[src/rtl/prog_loader_pkg.sv]
// ============================================================================
// Module      : prog_loader_pkg
// Description : Shared state encoding, error codes and frame-size constants
//               for the program loader.
// Revision    : 1.0 - initial release
// ============================================================================
`default_nettype none

package prog_loader_pkg;

   typedef enum logic [3:0] {
      S_IDLE   = 4'd0,
      S_HDR_HI = 4'd1,
      S_HDR_LO = 4'd2,
      S_DATA   = 4'd3,
      S_WRITE  = 4'd4,
      S_CSUM   = 4'd5,
      S_DONE   = 4'd6,
      S_ERROR  = 4'd7
   } state_t;

   localparam logic [1:0] c_err_none    = 2'b00;
   localparam logic [1:0] c_err_count   = 2'b01;
   localparam logic [1:0] c_err_csum    = 2'b10;
   localparam logic [1:0] c_err_timeout = 2'b11;

   localparam int HDR_BYTES  = 2;
   localparam int WORD_BYTES = 4;

endpackage

`default_nettype wire

[src/rtl/prog_loader_word_packer.sv]
// ============================================================================
// Module      : word_packer
// Description : Big-endian 8-to-32 shift register with byte counter, running
//               XOR checksum and a one-cycle word_full flag.
// Revision    : 1.0 - initial release
// ============================================================================
`default_nettype none

module word_packer
   import prog_loader_pkg::*;
(
   input  logic        clk,
   input  logic        rst,
   input  logic        clear,
   input  logic        byte_en,
   input  logic [7:0]  byte_in,
   output logic [31:0] word,
   output logic [7:0]  csum,
   output logic        last_byte,
   output logic        word_full
);

   logic [1:0]  r_cnt;
   logic [31:0] r_word;
   logic [7:0]  r_csum;
   logic        r_full;

   always_ff @(posedge clk) begin
      if (rst || clear) begin
         r_cnt  <= 2'd0;
         r_word <= 32'd0;
         r_csum <= 8'd0;
         r_full <= 1'b0;
      end else if (byte_en) begin
         r_word <= {r_word[23:0], byte_in};
         r_csum <= r_csum ^ byte_in;
         r_cnt  <= r_cnt + 2'd1;
         r_full <= (r_cnt == 2'(WORD_BYTES - 1));
      end else begin
         r_full <= 1'b0;
      end
   end

   assign word      = r_word;
   assign csum      = r_csum;
   assign last_byte = (r_cnt == 2'(WORD_BYTES - 1));
   assign word_full = r_full;

endmodule

`default_nettype wire

[src/rtl/prog_loader.sv]
// ============================================================================
// Module      : prog_loader
// Description : Receives a counted, checksummed byte frame and writes it as
//               32-bit words into instruction memory while holding the CPU.
// Revision    : 1.0 - initial release
// ============================================================================
`default_nettype none

module prog_loader
   import prog_loader_pkg::*;
#(
   parameter int ADDR_W  = 10,
   parameter int TIMEOUT = 1000000
) (
   input  logic              CLK,
   input  logic              reset,
   input  logic              start,
   input  logic              byte_valid,
   input  logic [7:0]        byte_data,
   output logic              byte_ready,
   output logic              mem_we,
   output logic [ADDR_W-1:0] mem_addr,
   output logic [31:0]       mem_wdata,
   output logic              cpu_hold,
   output logic              busy,
   output logic              done,
   output logic              error,
   output logic [1:0]        err_code
);

   localparam int          c_tmo_w     = $clog2(TIMEOUT + 1);
   localparam logic [31:0] c_max_words = 32'd1 << ADDR_W;

   state_t               r_state, w_next;
   logic [15:0]          r_count;
   logic [ADDR_W:0]      r_word_idx;
   logic [c_tmo_w-1:0]   r_idle;
   logic [1:0]           r_err_code, w_err_code;
   logic                 w_ready, w_accept, w_clear, w_pk_en, w_timeout;
   logic                 w_bad_count, w_last_word;
   logic [15:0]          w_n;
   logic [31:0]          w_word;
   logic [7:0]           w_csum;
   logic                 w_last_byte, w_full;

   word_packer u_packer (
      .clk       (CLK),
      .rst       (reset),
      .clear     (w_clear),
      .byte_en   (w_pk_en),
      .byte_in   (byte_data),
      .word      (w_word),
      .csum      (w_csum),
      .last_byte (w_last_byte),
      .word_full (w_full)
   );

   assign w_ready  = (r_state == S_HDR_HI) || (r_state == S_HDR_LO) ||
                     (r_state == S_DATA)   || (r_state == S_CSUM);
   assign w_accept = byte_valid && w_ready;

   // A stall of TIMEOUT consecutive ready-but-idle cycles aborts the load.
   assign w_timeout   = !w_accept && (32'(r_idle) == 32'(TIMEOUT - 1));
   assign w_n         = {r_count[15:8], byte_data};
   assign w_bad_count = (w_n == 16'd0) || (32'(w_n) > c_max_words);
   assign w_last_word = (32'(r_word_idx) + 32'd1 == 32'(r_count));

   always_ff @(posedge CLK) begin
      if (reset) r_state <= S_IDLE;
      else       r_state <= w_next;
   end

   always_comb begin
      w_next     = r_state;
      w_err_code = r_err_code;
      w_clear    = 1'b0;
      w_pk_en    = 1'b0;
      mem_we     = 1'b0;
      busy       = 1'b0;
      cpu_hold   = 1'b1;
      case (r_state)
         S_IDLE, S_DONE, S_ERROR: begin
            cpu_hold = (r_state != S_DONE);
            if (start) begin
               w_next     = S_HDR_HI;
               w_clear    = 1'b1;
               w_err_code = c_err_none;
            end
         end
         S_HDR_HI: begin
            busy = 1'b1;
            if (w_accept) begin
               w_next = S_HDR_LO;
            end else if (w_timeout) begin
               w_next     = S_ERROR;
               w_err_code = c_err_timeout;
            end
         end
         S_HDR_LO: begin
            busy = 1'b1;
            if (w_accept) begin
               if (w_bad_count) begin
                  w_next     = S_ERROR;
                  w_err_code = c_err_count;
               end else begin
                  w_next = S_DATA;
               end
            end else if (w_timeout) begin
               w_next     = S_ERROR;
               w_err_code = c_err_timeout;
            end
         end
         S_DATA: begin
            busy = 1'b1;
            if (w_accept) begin
               w_pk_en = 1'b1;
               if (w_last_byte) w_next = S_WRITE;
            end else if (w_timeout) begin
               w_next     = S_ERROR;
               w_err_code = c_err_timeout;
            end
         end
         S_WRITE: begin
            busy   = 1'b1;
            mem_we = w_full;
            w_next = w_last_word ? S_CSUM : S_DATA;
         end
         S_CSUM: begin
            busy = 1'b1;
            if (w_accept) begin
               if (byte_data == w_csum) begin
                  w_next = S_DONE;
               end else begin
                  w_next     = S_ERROR;
                  w_err_code = c_err_csum;
               end
            end else if (w_timeout) begin
               w_next     = S_ERROR;
               w_err_code = c_err_timeout;
            end
         end
         default: w_next = S_IDLE;
      endcase
   end

   always_ff @(posedge CLK) begin
      if (reset) begin
         r_count    <= 16'd0;
         r_word_idx <= '0;
         r_idle     <= '0;
         r_err_code <= c_err_none;
      end else begin
         r_err_code <= w_err_code;
         if (w_clear) begin
            r_count    <= 16'd0;
            r_word_idx <= '0;
            r_idle     <= '0;
         end else begin
            if (w_accept && r_state == S_HDR_HI) r_count[15:8] <= byte_data;
            if (w_accept && r_state == S_HDR_LO) r_count[7:0]  <= byte_data;
            if (mem_we)        r_word_idx <= r_word_idx + 1'b1;
            if (w_accept)      r_idle     <= '0;
            else if (w_ready)  r_idle     <= r_idle + 1'b1;
         end
      end
   end

   assign byte_ready = w_ready;
   assign mem_addr   = r_word_idx[ADDR_W-1:0];
   assign mem_wdata  = w_word;
   assign done       = (r_state == S_DONE);
   assign error      = (r_state == S_ERROR);
   assign err_code   = r_err_code;

endmodule

`default_nettype wire

[config.mk]
export PLATFORM = ihp-sg13g2
export DESIGN_NAME = prog_loader
export DESIGN_NICKNAME = d
export VERILOG_FILES = /design/src/rtl/prog_loader_pkg.sv /design/src/rtl/prog_loader_word_packer.sv /design/src/rtl/prog_loader.sv
export SDC_FILE = /design/constraint.sdc
export NUM_CORES = 1
export LEC_CHECK = 0
export ABC_AREA = 1
export BUFFER_PORTS_ARGS = -buffer_cell sg13g2_buf_2
export CORE_MARGIN = 20
export CORE_UTILIZATION = 63
export CTS_BUF_LIST = sg13g2_buf_16
export CTS_CLUSTER_SIZE = 4
export DETAILED_ROUTE_END_ITERATION = 8
export PLACE_DENSITY = 0.95
export SYNTH_ARGS = -nofsm -noshare
export SYNTH_HDL_FRONTEND = slang
export SYNTH_SLANG_ARGS = --single-unit
[constraint.sdc]
create_clock -name CLK -period 3.8 [get_ports CLK]
set_input_delay 0.57 -clock CLK [delete_from_list [all_inputs] [get_ports CLK]]
set_output_delay 0.57 -clock CLK [all_outputs]
set_load 0.02 [all_outputs]
==> results of run 1 <==
worst reg2reg max path: stages, from the launching register on:
cell and delay (ns):
sg13g2_dfrbpq_1 0.25, sg13g2_inv_4 0.07, sg13g2_o21ai_1 0.33, sg13g2_nor2_1 0.17, sg13g2_nand2_1 0.08, sg13g2_nand2_1 0.24
sg13g2_nor2_1 0.29, sg13g2_inv_1 0.22, sg13g2_buf_1 0.19, sg13g2_nor3_1 0.12
routing by layer:
layer   GRT usage  part of all wire  up-vias
Metal3     0.1381              0.36      463
Metal2     0.3116              0.50     2300
Metal5          0            0.0020        -
Metal1          -                 -     2364
Metal4    0.01782              0.14        6
synthesized netlist by cell type, drive strengths merged:
cell,n,share of area
nand2b,6,0.0060
a21oi,82,0.082
buf,36,0.034
a22oi,1,0.0012
xor2,8,0.013
nor3,30,0.033
xnor2,7,0.011
nand3,26,0.026
nor2b,10,0.010
nor4,10,0.012
and3,1,0.0014
nand2,159,0.13
and2,5,0.0050
tiehi,1,0.00080
inv,65,0.040
nor2,78,0.063
nand4,4,0.0048
o21ai,19,0.019
dfrbpq,95,0.51
metrics by stage:
step / hold slack [ns] / instance area (sq um) / setup WS, ns / utilization
finish: 0.3015 / 11020 / 1.687 / 0.7837
detailed placement: 0.2831 / 10240 / 1.853 / 0.7285
global placement: 0.2847 / 10240 / 2.037 / 0.7285
global route: 0.3144 / 11020 / 1.531 / 0.7837
CTS: 0.3015 / 11020 / 1.758 / 0.7837
floorplan: 0.2701 / 9798 / 2.174 / -
path summary, 6_finish.rpt:
| kind | startpoint | end | slack, ns | cells after the start |
|---|---|---|---|---|
| hold reg to reg | u_packer.r_cnt[1] | u_packer.word_full | 0.30 | 2 |
| setup / recovery | r_state[1] | r_idle[11] | 1.69 | 9 |
| hold / removal | u_packer.r_cnt[1] | u_packer.word_full | 0.30 | 2 |
| setup reg to reg | r_state[1] | r_idle[11] | 1.69 | 9 |
sequential cells by signal, summed over array words and instances, names as in the netlist:
name,count
r_idle,20
r_word_idx,11
u_packer.word_full,1
r_count,16
r_state,3
u_packer.word,32
err_code,2
u_packer.r_cnt,2
u_packer.csum,8
area by class of cell:
type	instances	area [sq um]
flip-flops and latches	95	4654
clock buffers	17	771.1
multi-input cells	446	3783
clock inverters	1	5.443
repair buffers	89	756.6
tie cells	95	689.5
fillers	508	3041
inverters	65	361.1
report_power, final:
part           internal [mW]  total [mW]  switching, mW
clock                  0.646       0.940          0.294
combinational          0.119       0.435          0.317
sequential              1.42        1.45         0.0307
total                   2.18        2.82          0.642
cells by family (layout without fill, tap and decap cells):
logic type	after synthesis	count (layout)	share of synthesized area
xor gates and xnor gates	15	15	0.02389
buffers and inverters	101	172	0.07365
and+or+nand+nor	329	329	0.2894
DFF	95	95	0.5106
other	1	95	0.0007962
AOI/OAI and AO/OA	102	102	0.1017
==> results.toml, run 1 <==
[timing]
hold_viol = 0
achievable-frequency_mhz = 473.4
rsz_0062_raised_after_global_routing = "false"
finalMaxSlewViolations = 0
slew-limit-headroom = 0.8462
clock_skew_ns = 0.006115
fin_crit_sh = 0.5559
fin_tns_setup_ns = 0
layout_min_cycle_time_ns = 2.113
timing_worst_slew_pin_value_ns = 0.3857
finalSetupViolations = 0
fanout_violations = 1

[placed_design]
place.port_buffers = 61
post-place-cells = 790
detailed_place_hpwl_mm = 13.64
final_replace_weighted_congestion = 0.5460

[global_routing]
grt_first_pass_wirelength_mm = 32.77
overflow = 0
grt_antenna_before_repair = 0
grt_start_max_net_pins = 17
via_count_of_the_first_global_routing_pass = 4809
globalRouteTotalUtil = 0.1109

[die]
initial_standard_cell_utilization_of_the_core = 0.6483
floorplan.die.height_um = 160.3
floorplan.die.width_um = 160.3
die_area_sq_um = 25690
io_pins = 62
core-area_sq_um = 14060
placement_rows = 31
floorplan.tapcells = 0

[finish]
post_route_cells_drive_above_1_share = 0.1126
area_growth_pct = 20.90
final_common_cell = "sg13g2_nand2_1"
layoutNonFillerInstCount = 808
nNetsFinal = 821
final_cell_mix = "sg13g2_nand2_1, sg13g2_dfrbpq_1, sg13g2_tiehi, sg13g2_a21oi_1, sg13g2_nor2_1"
num_antenna_cells = 0

[synthesis]
sequential_to_total_area_share_from_yosys_stat = 0.5106
synthCells = 643
syn-mean-instance-area_sq_um = 14.18
synth.distinct_cells = 25
ys_warns = 1
yosys_register_bits = 95
syn_area_sq_um = 9116

[power_and_ir_drop]
report.power.total_mw = 2.825
leakagePower_nw = 269.5
power-per-cell-area_nw_per_um2 = 256.3
ir_drop_v = 0.006204

[drt]
detailroute.wirelength.metal3_mm = 7.361
metal2_wl_mm = 10.40
metal4WireLength_mm = 2.836
firstDrtPassIters = 5
drc_errors = 0
detail_route.vias_per_cell = 6.353
drt.antenna.violating_nets = 0
detail_route.wirelength_mm = 20.64
via_count = 5133
drt-initial-drc-count = 458
routed_wire_length_per_instance_um = 25.54

[clocking]
ctsHoldBuffers = 0
cts_buf_count = 17
tritoncts_num_sinks = 95
cts_max_path_buffers = 2
cts-root-buf = "sg13g2_buf_16"
tritoncts = "done"
htree_levels = 4
postCtsResizedCells = 0
clk_pin_slew_ns = 0.03
cts_setup_buffers = 0
clkLatencyLatePin_ns = 0.21

[job]
max_cap_violations = 0

[setup_path]
timing.critical_path.fanout_max = 8
critPathSlowestCell = "sg13g2_o21ai_1"
setup.worst_path.class = "reg2reg"
cp.required_ns = 3.88
path_buf_inv = 3
cp_slowest_stage_delay_ns = 0.33
timing.critical_path.to_type = "register"
critical_path.cell_chain = "inv_4 -> o21ai_1 -> nor2_1 -> nand2_1 -> nand2_1 -> nor2_1 -> inv_1 -> buf_1 -> nor3_1"
crit_family = "simple AND/OR/NAND/NOR gates"
type_of_origin_of_the_critical_path = "register"
timing.critical_path.arrival_ns = 2.19

[outcome]
failing_checks = "max-fanout violations"
result_of_the_run = "finished with violations"

[min_path]
hold_path.class = "reg2reg"
Power figures use the tool's default switching activity.
==> run 2, diff against run 1 <==
Settings changed: CORE_UTILIZATION 63 to 58, PLACE_DENSITY 0.95 to 0.89.
Clock period 3.8 ns to 1.95 ns, I/O delays scaled along.
==> run 2 against run 1 <==
The flow still finishes with violations (max-fanout violations). Sequential power grew 94%. Final area rose by 0.53%. Routed wire length down 17%. Power up 92%. Utilization shrank 5.0 points. Clock skew down 0.0032 ns. Sequential share of layout area down 0.22 points. Global-route usage down 2.4 points. Largest cell class unchanged.
==> results.toml, run 2 (synthesized netlist as in run 1, its figures left out) <==
[outcome]
result_of_the_run = "finished with violations"
failing_checks = "max-fanout violations"

[clocking]
tritoncts_num_sinks = 95
htree_levels = 4
cts_max_path_buffers = 2
clkLatencyLatePin_ns = 0.21
cts_buf_count = 17
clk_pin_slew_ns = 0.02
postCtsResizedCells = 0
ctsHoldBuffers = 0
cts-root-buf = "sg13g2_buf_16"
tritoncts = "done"
cts_setup_buffers = 0

[finish]
largest_register_ffs = 32
post_route_cells_drive_above_1_share = 0.1115
nNetsFinal = 829
final_cell_mix = "sg13g2_nand2_1, sg13g2_dfrbpq_1, sg13g2_tiehi, sg13g2_a21oi_1, sg13g2_nor2_1"
final_area_sq_um = 11080
area_growth_pct = 21.54
fill_cells = 651
final_common_cell = "sg13g2_nand2_1"
num_antenna_cells = 0
final_core_util = 0.7339

[power_and_ir_drop]
leakagePower_nw = 319.5
ir_drop_v = 0.01708
power-per-cell-area_nw_per_um2 = 490.4

[setup_path]
r2r-start = "r_word_idx[0]"
timing.critical_path.to_type = "register"
critPathSlowestCell = "sg13g2_dfrbpq_1"
timing.rr.end = "r_state[1]"
cp.required_ns = 2.03
timing.critical_path.arrival_ns = 1.85
setup.worst_path.class = "reg2reg"
path_buf_inv = 0
timing.reg2reg.worst_path_depth = 11
ff2ff_setup_slack_ns = 0.18
timing.critical_path.fanout_max = 6
crit_family = "simple AND/OR/NAND/NOR gates"
critical_path.cell_chain = "nand3_1 -> nor2_1 -> nand3_1 -> nor3_2 -> nand3_1 -> nand2_1 -> nand2_1 -> xnor2_1 -> nand3_1 -> nand2_1 -> a21oi_1"
type_of_origin_of_the_critical_path = "register"
cp-startpoint = "r_word_idx[0]"
crit_path_frequent_cell = "sg13g2_nand3_1"
cp_slowest_stage_delay_ns = 0.23

[placed_design]
final_replace_weighted_congestion = 0.5414
place.port_buffers = 61
dp_slack_ns = 0.2101
total_placed_instance_area_sq_um = 10280
detailed_place_hpwl_mm = 13.10

[drt]
routed_wire_length_per_instance_um = 20.92
detail_route.wirelength_mm = 17.07
firstDrtPassIters = 4
drc_errors = 0
drt.antenna.violating_nets = 0
drt-initial-drc-count = 277
detail_route.vias_per_cell = 5.697
via_count = 4649

[global_routing]
grt_first_pass_wirelength_mm = 27.26
overflow = 0
grt_start_max_net_pins = 17
globalRouteTotalUtil = 0.08682
grt_antenna_before_repair = 0
via_count_of_the_first_global_routing_pass = 4446

[timing]
achievable-frequency_mhz = 566.4
post-route-worst-setup-slack_ns = 0.1844
hold_viol = 0
finalMaxSlewViolations = 0
finalSetupViolations = 0
hold_ws_ns = 0.2152
timing_worst_slew_pin_value_ns = 0.3907
fin_crit_sh = 0.9055
slew-limit-headroom = 0.8442
layout_min_cycle_time_ns = 1.766
clock_skew_ns = 0.002905
fanout_violations = 1

[min_path]
holdCritStartpoint = "reset"
holdPathStages = 2
hold_path.class = "in2reg"
min_to = "err_code[0]"

[die]
initial_standard_cell_utilization_of_the_core = 0.6038
core-area_sq_um = 15100
floorplan.die.width_um = 165.4
floorplan.die.height_um = 165.4
die_area_sq_um = 27350
io_pins = 62
placement_rows = 32
floorplan.tapcells = 0

[job]
max_cap_violations = 0
==> run 2: changes by cell type in the layout (fill, tap and decap cells not counted), sizes merged <==
cell | before | now
buf | 106 | 114
==> run 2: worst max path at each step <==
| stage | slack (ns) | cells after the start | end |
|---|---|---|---|
| global placement | 0.36 | 11 | r_state[1] |
| finish | 0.18 | 11 | r_state[1] |
| global route | -0.004 | 11 | r_state[1] |
| CTS | 0.19 | 11 | r_state[1] |
| detailed placement | 0.21 | 11 | r_state[1] |
| floorplan | 0.41 | 14 | r_idle[17] |
==> run 2: power by group <==
part	internal (mW)	switching, mW
Combinational	0.241	0.562
Sequential	2.77	0.0539
Clock	1.26	0.552
==> run 2: area by class of cell <==
class | count | area (sq um) | area share
clock buffers | 17 | 771.1 | 0.06960
inverters | 65 | 361.1 | 0.03259
repair buffers | 97 | 814.7 | 0.07353
flip-flops and latches | 95 | 4654 | 0.4201
multi-input cells | 446 | 3783 | 0.3415
tie cells | 95 | 689.5 | 0.06223
clock inverters | 1 | 5.443 | 0.0004913
==> run 2: per-layer routing <==
layer / wire length [um] / global-route usage / vias to the layer above
Metal3: 6746 / 0.1215 / 191
Metal4: 971 / 0.003702 / 3
Metal5: 25 / 0 / -
Metal2: 9329 / 0.2357 / 2069
Metal1: - / - / 2386
==> run 2: worst reg2reg max path, stage by stage, from the launching register on <==
cell	delay (ns)
sg13g2_dfrbpq_1	0.23
sg13g2_nand3_1	0.18
sg13g2_nor2_1	0.15
sg13g2_nand3_1	0.16
sg13g2_nor3_2	0.15
sg13g2_nand3_1	0.20
sg13g2_nand2_1	0.10
sg13g2_nand2_1	0.10
sg13g2_xnor2_1	0.12
sg13g2_nand3_1	0.11
sg13g2_nand2_1	0.06
sg13g2_a21oi_1	0.06
==> run 2: per-stage QoR <==
step	setup TNS [ns]	cells	total power [mW]
after detailed placement	0	795	3.613
after CTS	0	813	5.441
after global placement	0	795	3.581
after global routing	-0.003576	816	5.613
after floorplan	0	737	3.437
final	0	816	5.433
==> run 3, diff against run 2 <==
Settings changed: ABC_AREA 1 to not set, CORE_UTILIZATION 58 to 50, PLACE_DENSITY 0.89 to 0.79.
==> run 3 against run 2 <==
The flow still finishes with violations (max-fanout violations). Highest routed layer is now Metal4. Combinational power is 13% lower. Sequential share of layout area is 0.076 points lower. Clock power hardly changed. Largest power group unchanged. Sequential power hardly changed. Flip-flop and latch count stayed put. Non-clock buffer count is 1 higher. Count of clock-buffer cells in the layout stayed put.
==> results.toml, run 3 <==
[timing]
achievable-frequency_mhz = 669.2
layout_min_cycle_time_ns = 1.494
timing_worst_slew_pin_value_ns = 0.3320
finalMaxSlewViolations = 0
hold_viol = 0
fin_crit_sh = 0.7663
rsz_0062_raised_after_global_routing = "false"
fanout_violations = 1
clock_skew_ns = 0.01578
finalSetupViolations = 0
hold_ws_ns = 0.2700
fin_tns_setup_ns = 0
slew-limit-headroom = 0.8676

[die]
placement_rows = 35
io_pins = 62
core-area_sq_um = 17970
die_area_sq_um = 31130
floorplan.tapcells = 0
floorplan.die.height_um = 176.5
floorplan.die.width_um = 176.5
initial_standard_cell_utilization_of_the_core = 0.5180

[placed_design]
total_placed_instance_area_sq_um = 10320
final_replace_weighted_congestion = 0.5180
place.port_buffers = 61
detailed_place_hpwl_mm = 12.78

[finish]
final_cell_mix = "sg13g2_nand2_1, sg13g2_dfrbpq_1, sg13g2_tiehi, sg13g2_buf_2, sg13g2_nor2_1"
final_common_cell = "sg13g2_nand2_1"
nNetsFinal = 758
num_antenna_cells = 0
largest_register_ffs = 32
final_area_sq_um = 11100
fill_cells = 920
area_growth_pct = 19.22
post_route_cells_drive_above_1_share = 0.1221

[synthesis]
synthCells = 585
syn_area_sq_um = 9310
ys_warns = 1
syn-mean-instance-area_sq_um = 15.91
synthFlopType = "sg13g2_dfrbpq_1"
synthTopCellsByArea = "sg13g2_dfrbpq_1, sg13g2_nand2_1, sg13g2_a21oi_1"
leading_cell_types_by_count_after_synthesis = "sg13g2_nand2_1, sg13g2_dfrbpq_1, sg13g2_nor2_1, sg13g2_a21oi_1, sg13g2_xor2_1"
most_frequent_cell_after_synthesis = "sg13g2_nand2_1"
sequential_to_total_area_share_from_yosys_stat = 0.4999
synth_top_cell_by_area = "sg13g2_dfrbpq_1"
synth.distinct_cells = 35
synth_top_area_frac = 0.4999
yosys_register_bits = 95

[global_routing]
overflow = 0
via_count_of_the_first_global_routing_pass = 4181
grt_first_pass_wirelength_mm = 26.81
grt_start_max_net_pins = 17
grt_antenna_before_repair = 0
globalRouteTotalUtil = 0.07397

[drt]
drc_errors = 0
drt-initial-drc-count = 215
firstDrtPassIters = 4
drt.antenna.violating_nets = 0
via_count = 4150
routed_wire_length_per_instance_um = 22.13
detail_route.vias_per_cell = 5.570
detail_route.wirelength_mm = 16.49

[clocking]
postCtsResizedCells = 0
tritoncts_num_sinks = 95
ctsHoldBuffers = 0
cts_buf_count = 17
cts-root-buf = "sg13g2_buf_16"
htree_levels = 4
cts_setup_buffers = 0
clkLatencyLatePin_ns = 0.22
tritoncts = "done"
clk_pin_slew_ns = 0.03
cts_max_path_buffers = 2

[setup_path]
timing.critical_path.arrival_ns = 1.20
type_of_origin_of_the_critical_path = "register"
critical_path.cell_chain = "buf_1 -> buf_1 -> and2_1 -> nor2_1 -> buf_2"
timing.critical_path.to_type = "output port"
timing.reg2reg.worst_path_depth = 8
cp_slowest_stage_delay_ns = 0.19
critPathSlowestCell = "sg13g2_dfrbpq_1"
crit_path_frequent_cell = "sg13g2_buf_1"
setup.worst_path.class = "reg2out"
timing.critical_path.fanout_max = 8
cp.required_ns = 1.66

[min_path]
holdPathStages = 2
hold_path.class = "in2reg"

[power_and_ir_drop]
ir_drop_v = 0.008311
leakagePower_nw = 486.5
power-per-cell-area_nw_per_um2 = 480.7

[job]
max_cap_violations = 0

[outcome]
result_of_the_run = "finished with violations"
failing_checks = "max-fanout violations"
## run 3: cell types whose count changed in the layout (fill, tap and decap cells not counted), moves of 6 or more
cell / previous run / this run
sg13g2_nand2_1: 154 / 123
sg13g2_nand3_1: 26 / 20
sg13g2_o21ai_1: 19 / 8
sg13g2_nor3_1: 26 / 7
sg13g2_nand4_1: 4 / 12
sg13g2_a21oi_1: 82 / 57
sg13g2_and2_1: 5 / 12
sg13g2_xnor2_1: 7 / 27
sg13g2_nor2_1: 76 / 59
sg13g2_xor2_1: 8 / 31
sg13g2_a221oi_1: 0 / 7
sg13g2_inv_1: 64 / 18
sg13g2_or2_1: 0 / 7
## run 3: area by class of cell
class                   instances  area [sq um]  area share
inverters                      18         99.79    0.008991
repair buffers                 98         823.7     0.07422
clock buffers                  17         771.1     0.06948
clock inverters                 1         5.443   0.0004904
flip-flops and latches         95          4654      0.4193
tie cells                      95         689.5     0.06212
multi-input cells             421          4055      0.3654
## run 3: path summary, 6_finish.rpt
kind	start	to	slack, ns
max	r_state[2]	byte_ready	0.46
min	reset	r_state[1]	0.27
max reg2reg	r_state[1]	r_idle[15]	0.47
min reg2reg	r_count[13]	r_count[13]	0.30
## run 3: critical path: cells and delay by family, from the launching register on
family / cells / cell delay [ns]
buffers and inverters: 3 / 0.47
DFF: 1 / 0.19
and+or+nand+nor: 2 / 0.33
## run 3: metal layers
| layer | global-route usage | wire length [um] |
|---|---|---|
| Metal3 | 0.1078 | 6824 |
| Metal2 | 0.1990 | 9106 |
| Metal5 | 0 | 0 |
| Metal4 | 0 | 555 |
## run 3: cells by family (layout without fill, tap and decap cells)
| group | Yosys count | count (layout) | synth area share |
|---|---|---|---|
| buf+inv | 68 | 134 | 0.06373 |
| simple gates | 281 | 281 | 0.2553 |
| flops | 95 | 95 | 0.4999 |
| xor+xnor | 58 | 58 | 0.09043 |
| mux | 4 | 4 | 0.007796 |
| other cells | 1 | 95 | 0.0007796 |
| compound gates | 78 | 78 | 0.08204 |
## run 3: through the flow
step / setup WS [ns] / total power [mW] / cells / util
2_1_floorplan: 0.6852 / 3.369 / 679 / -
3_3_place_gp: 0.5050 / 3.490 / 727 / 0.5744
3_5_place_dp: 0.4813 / 3.510 / 727 / 0.5744
4_1_cts: 0.4269 / 5.361 / 745 / 0.6176
5_1_grt: 0.3213 / 5.514 / 745 / 0.6176
6_report: 0.4556 / 5.336 / 745 / 0.6176
## run 3: power by group
part	switching, mW	internal, mW
Sequential	0.0527	2.75
Clock	0.577	1.26
Combinational	0.462	0.236
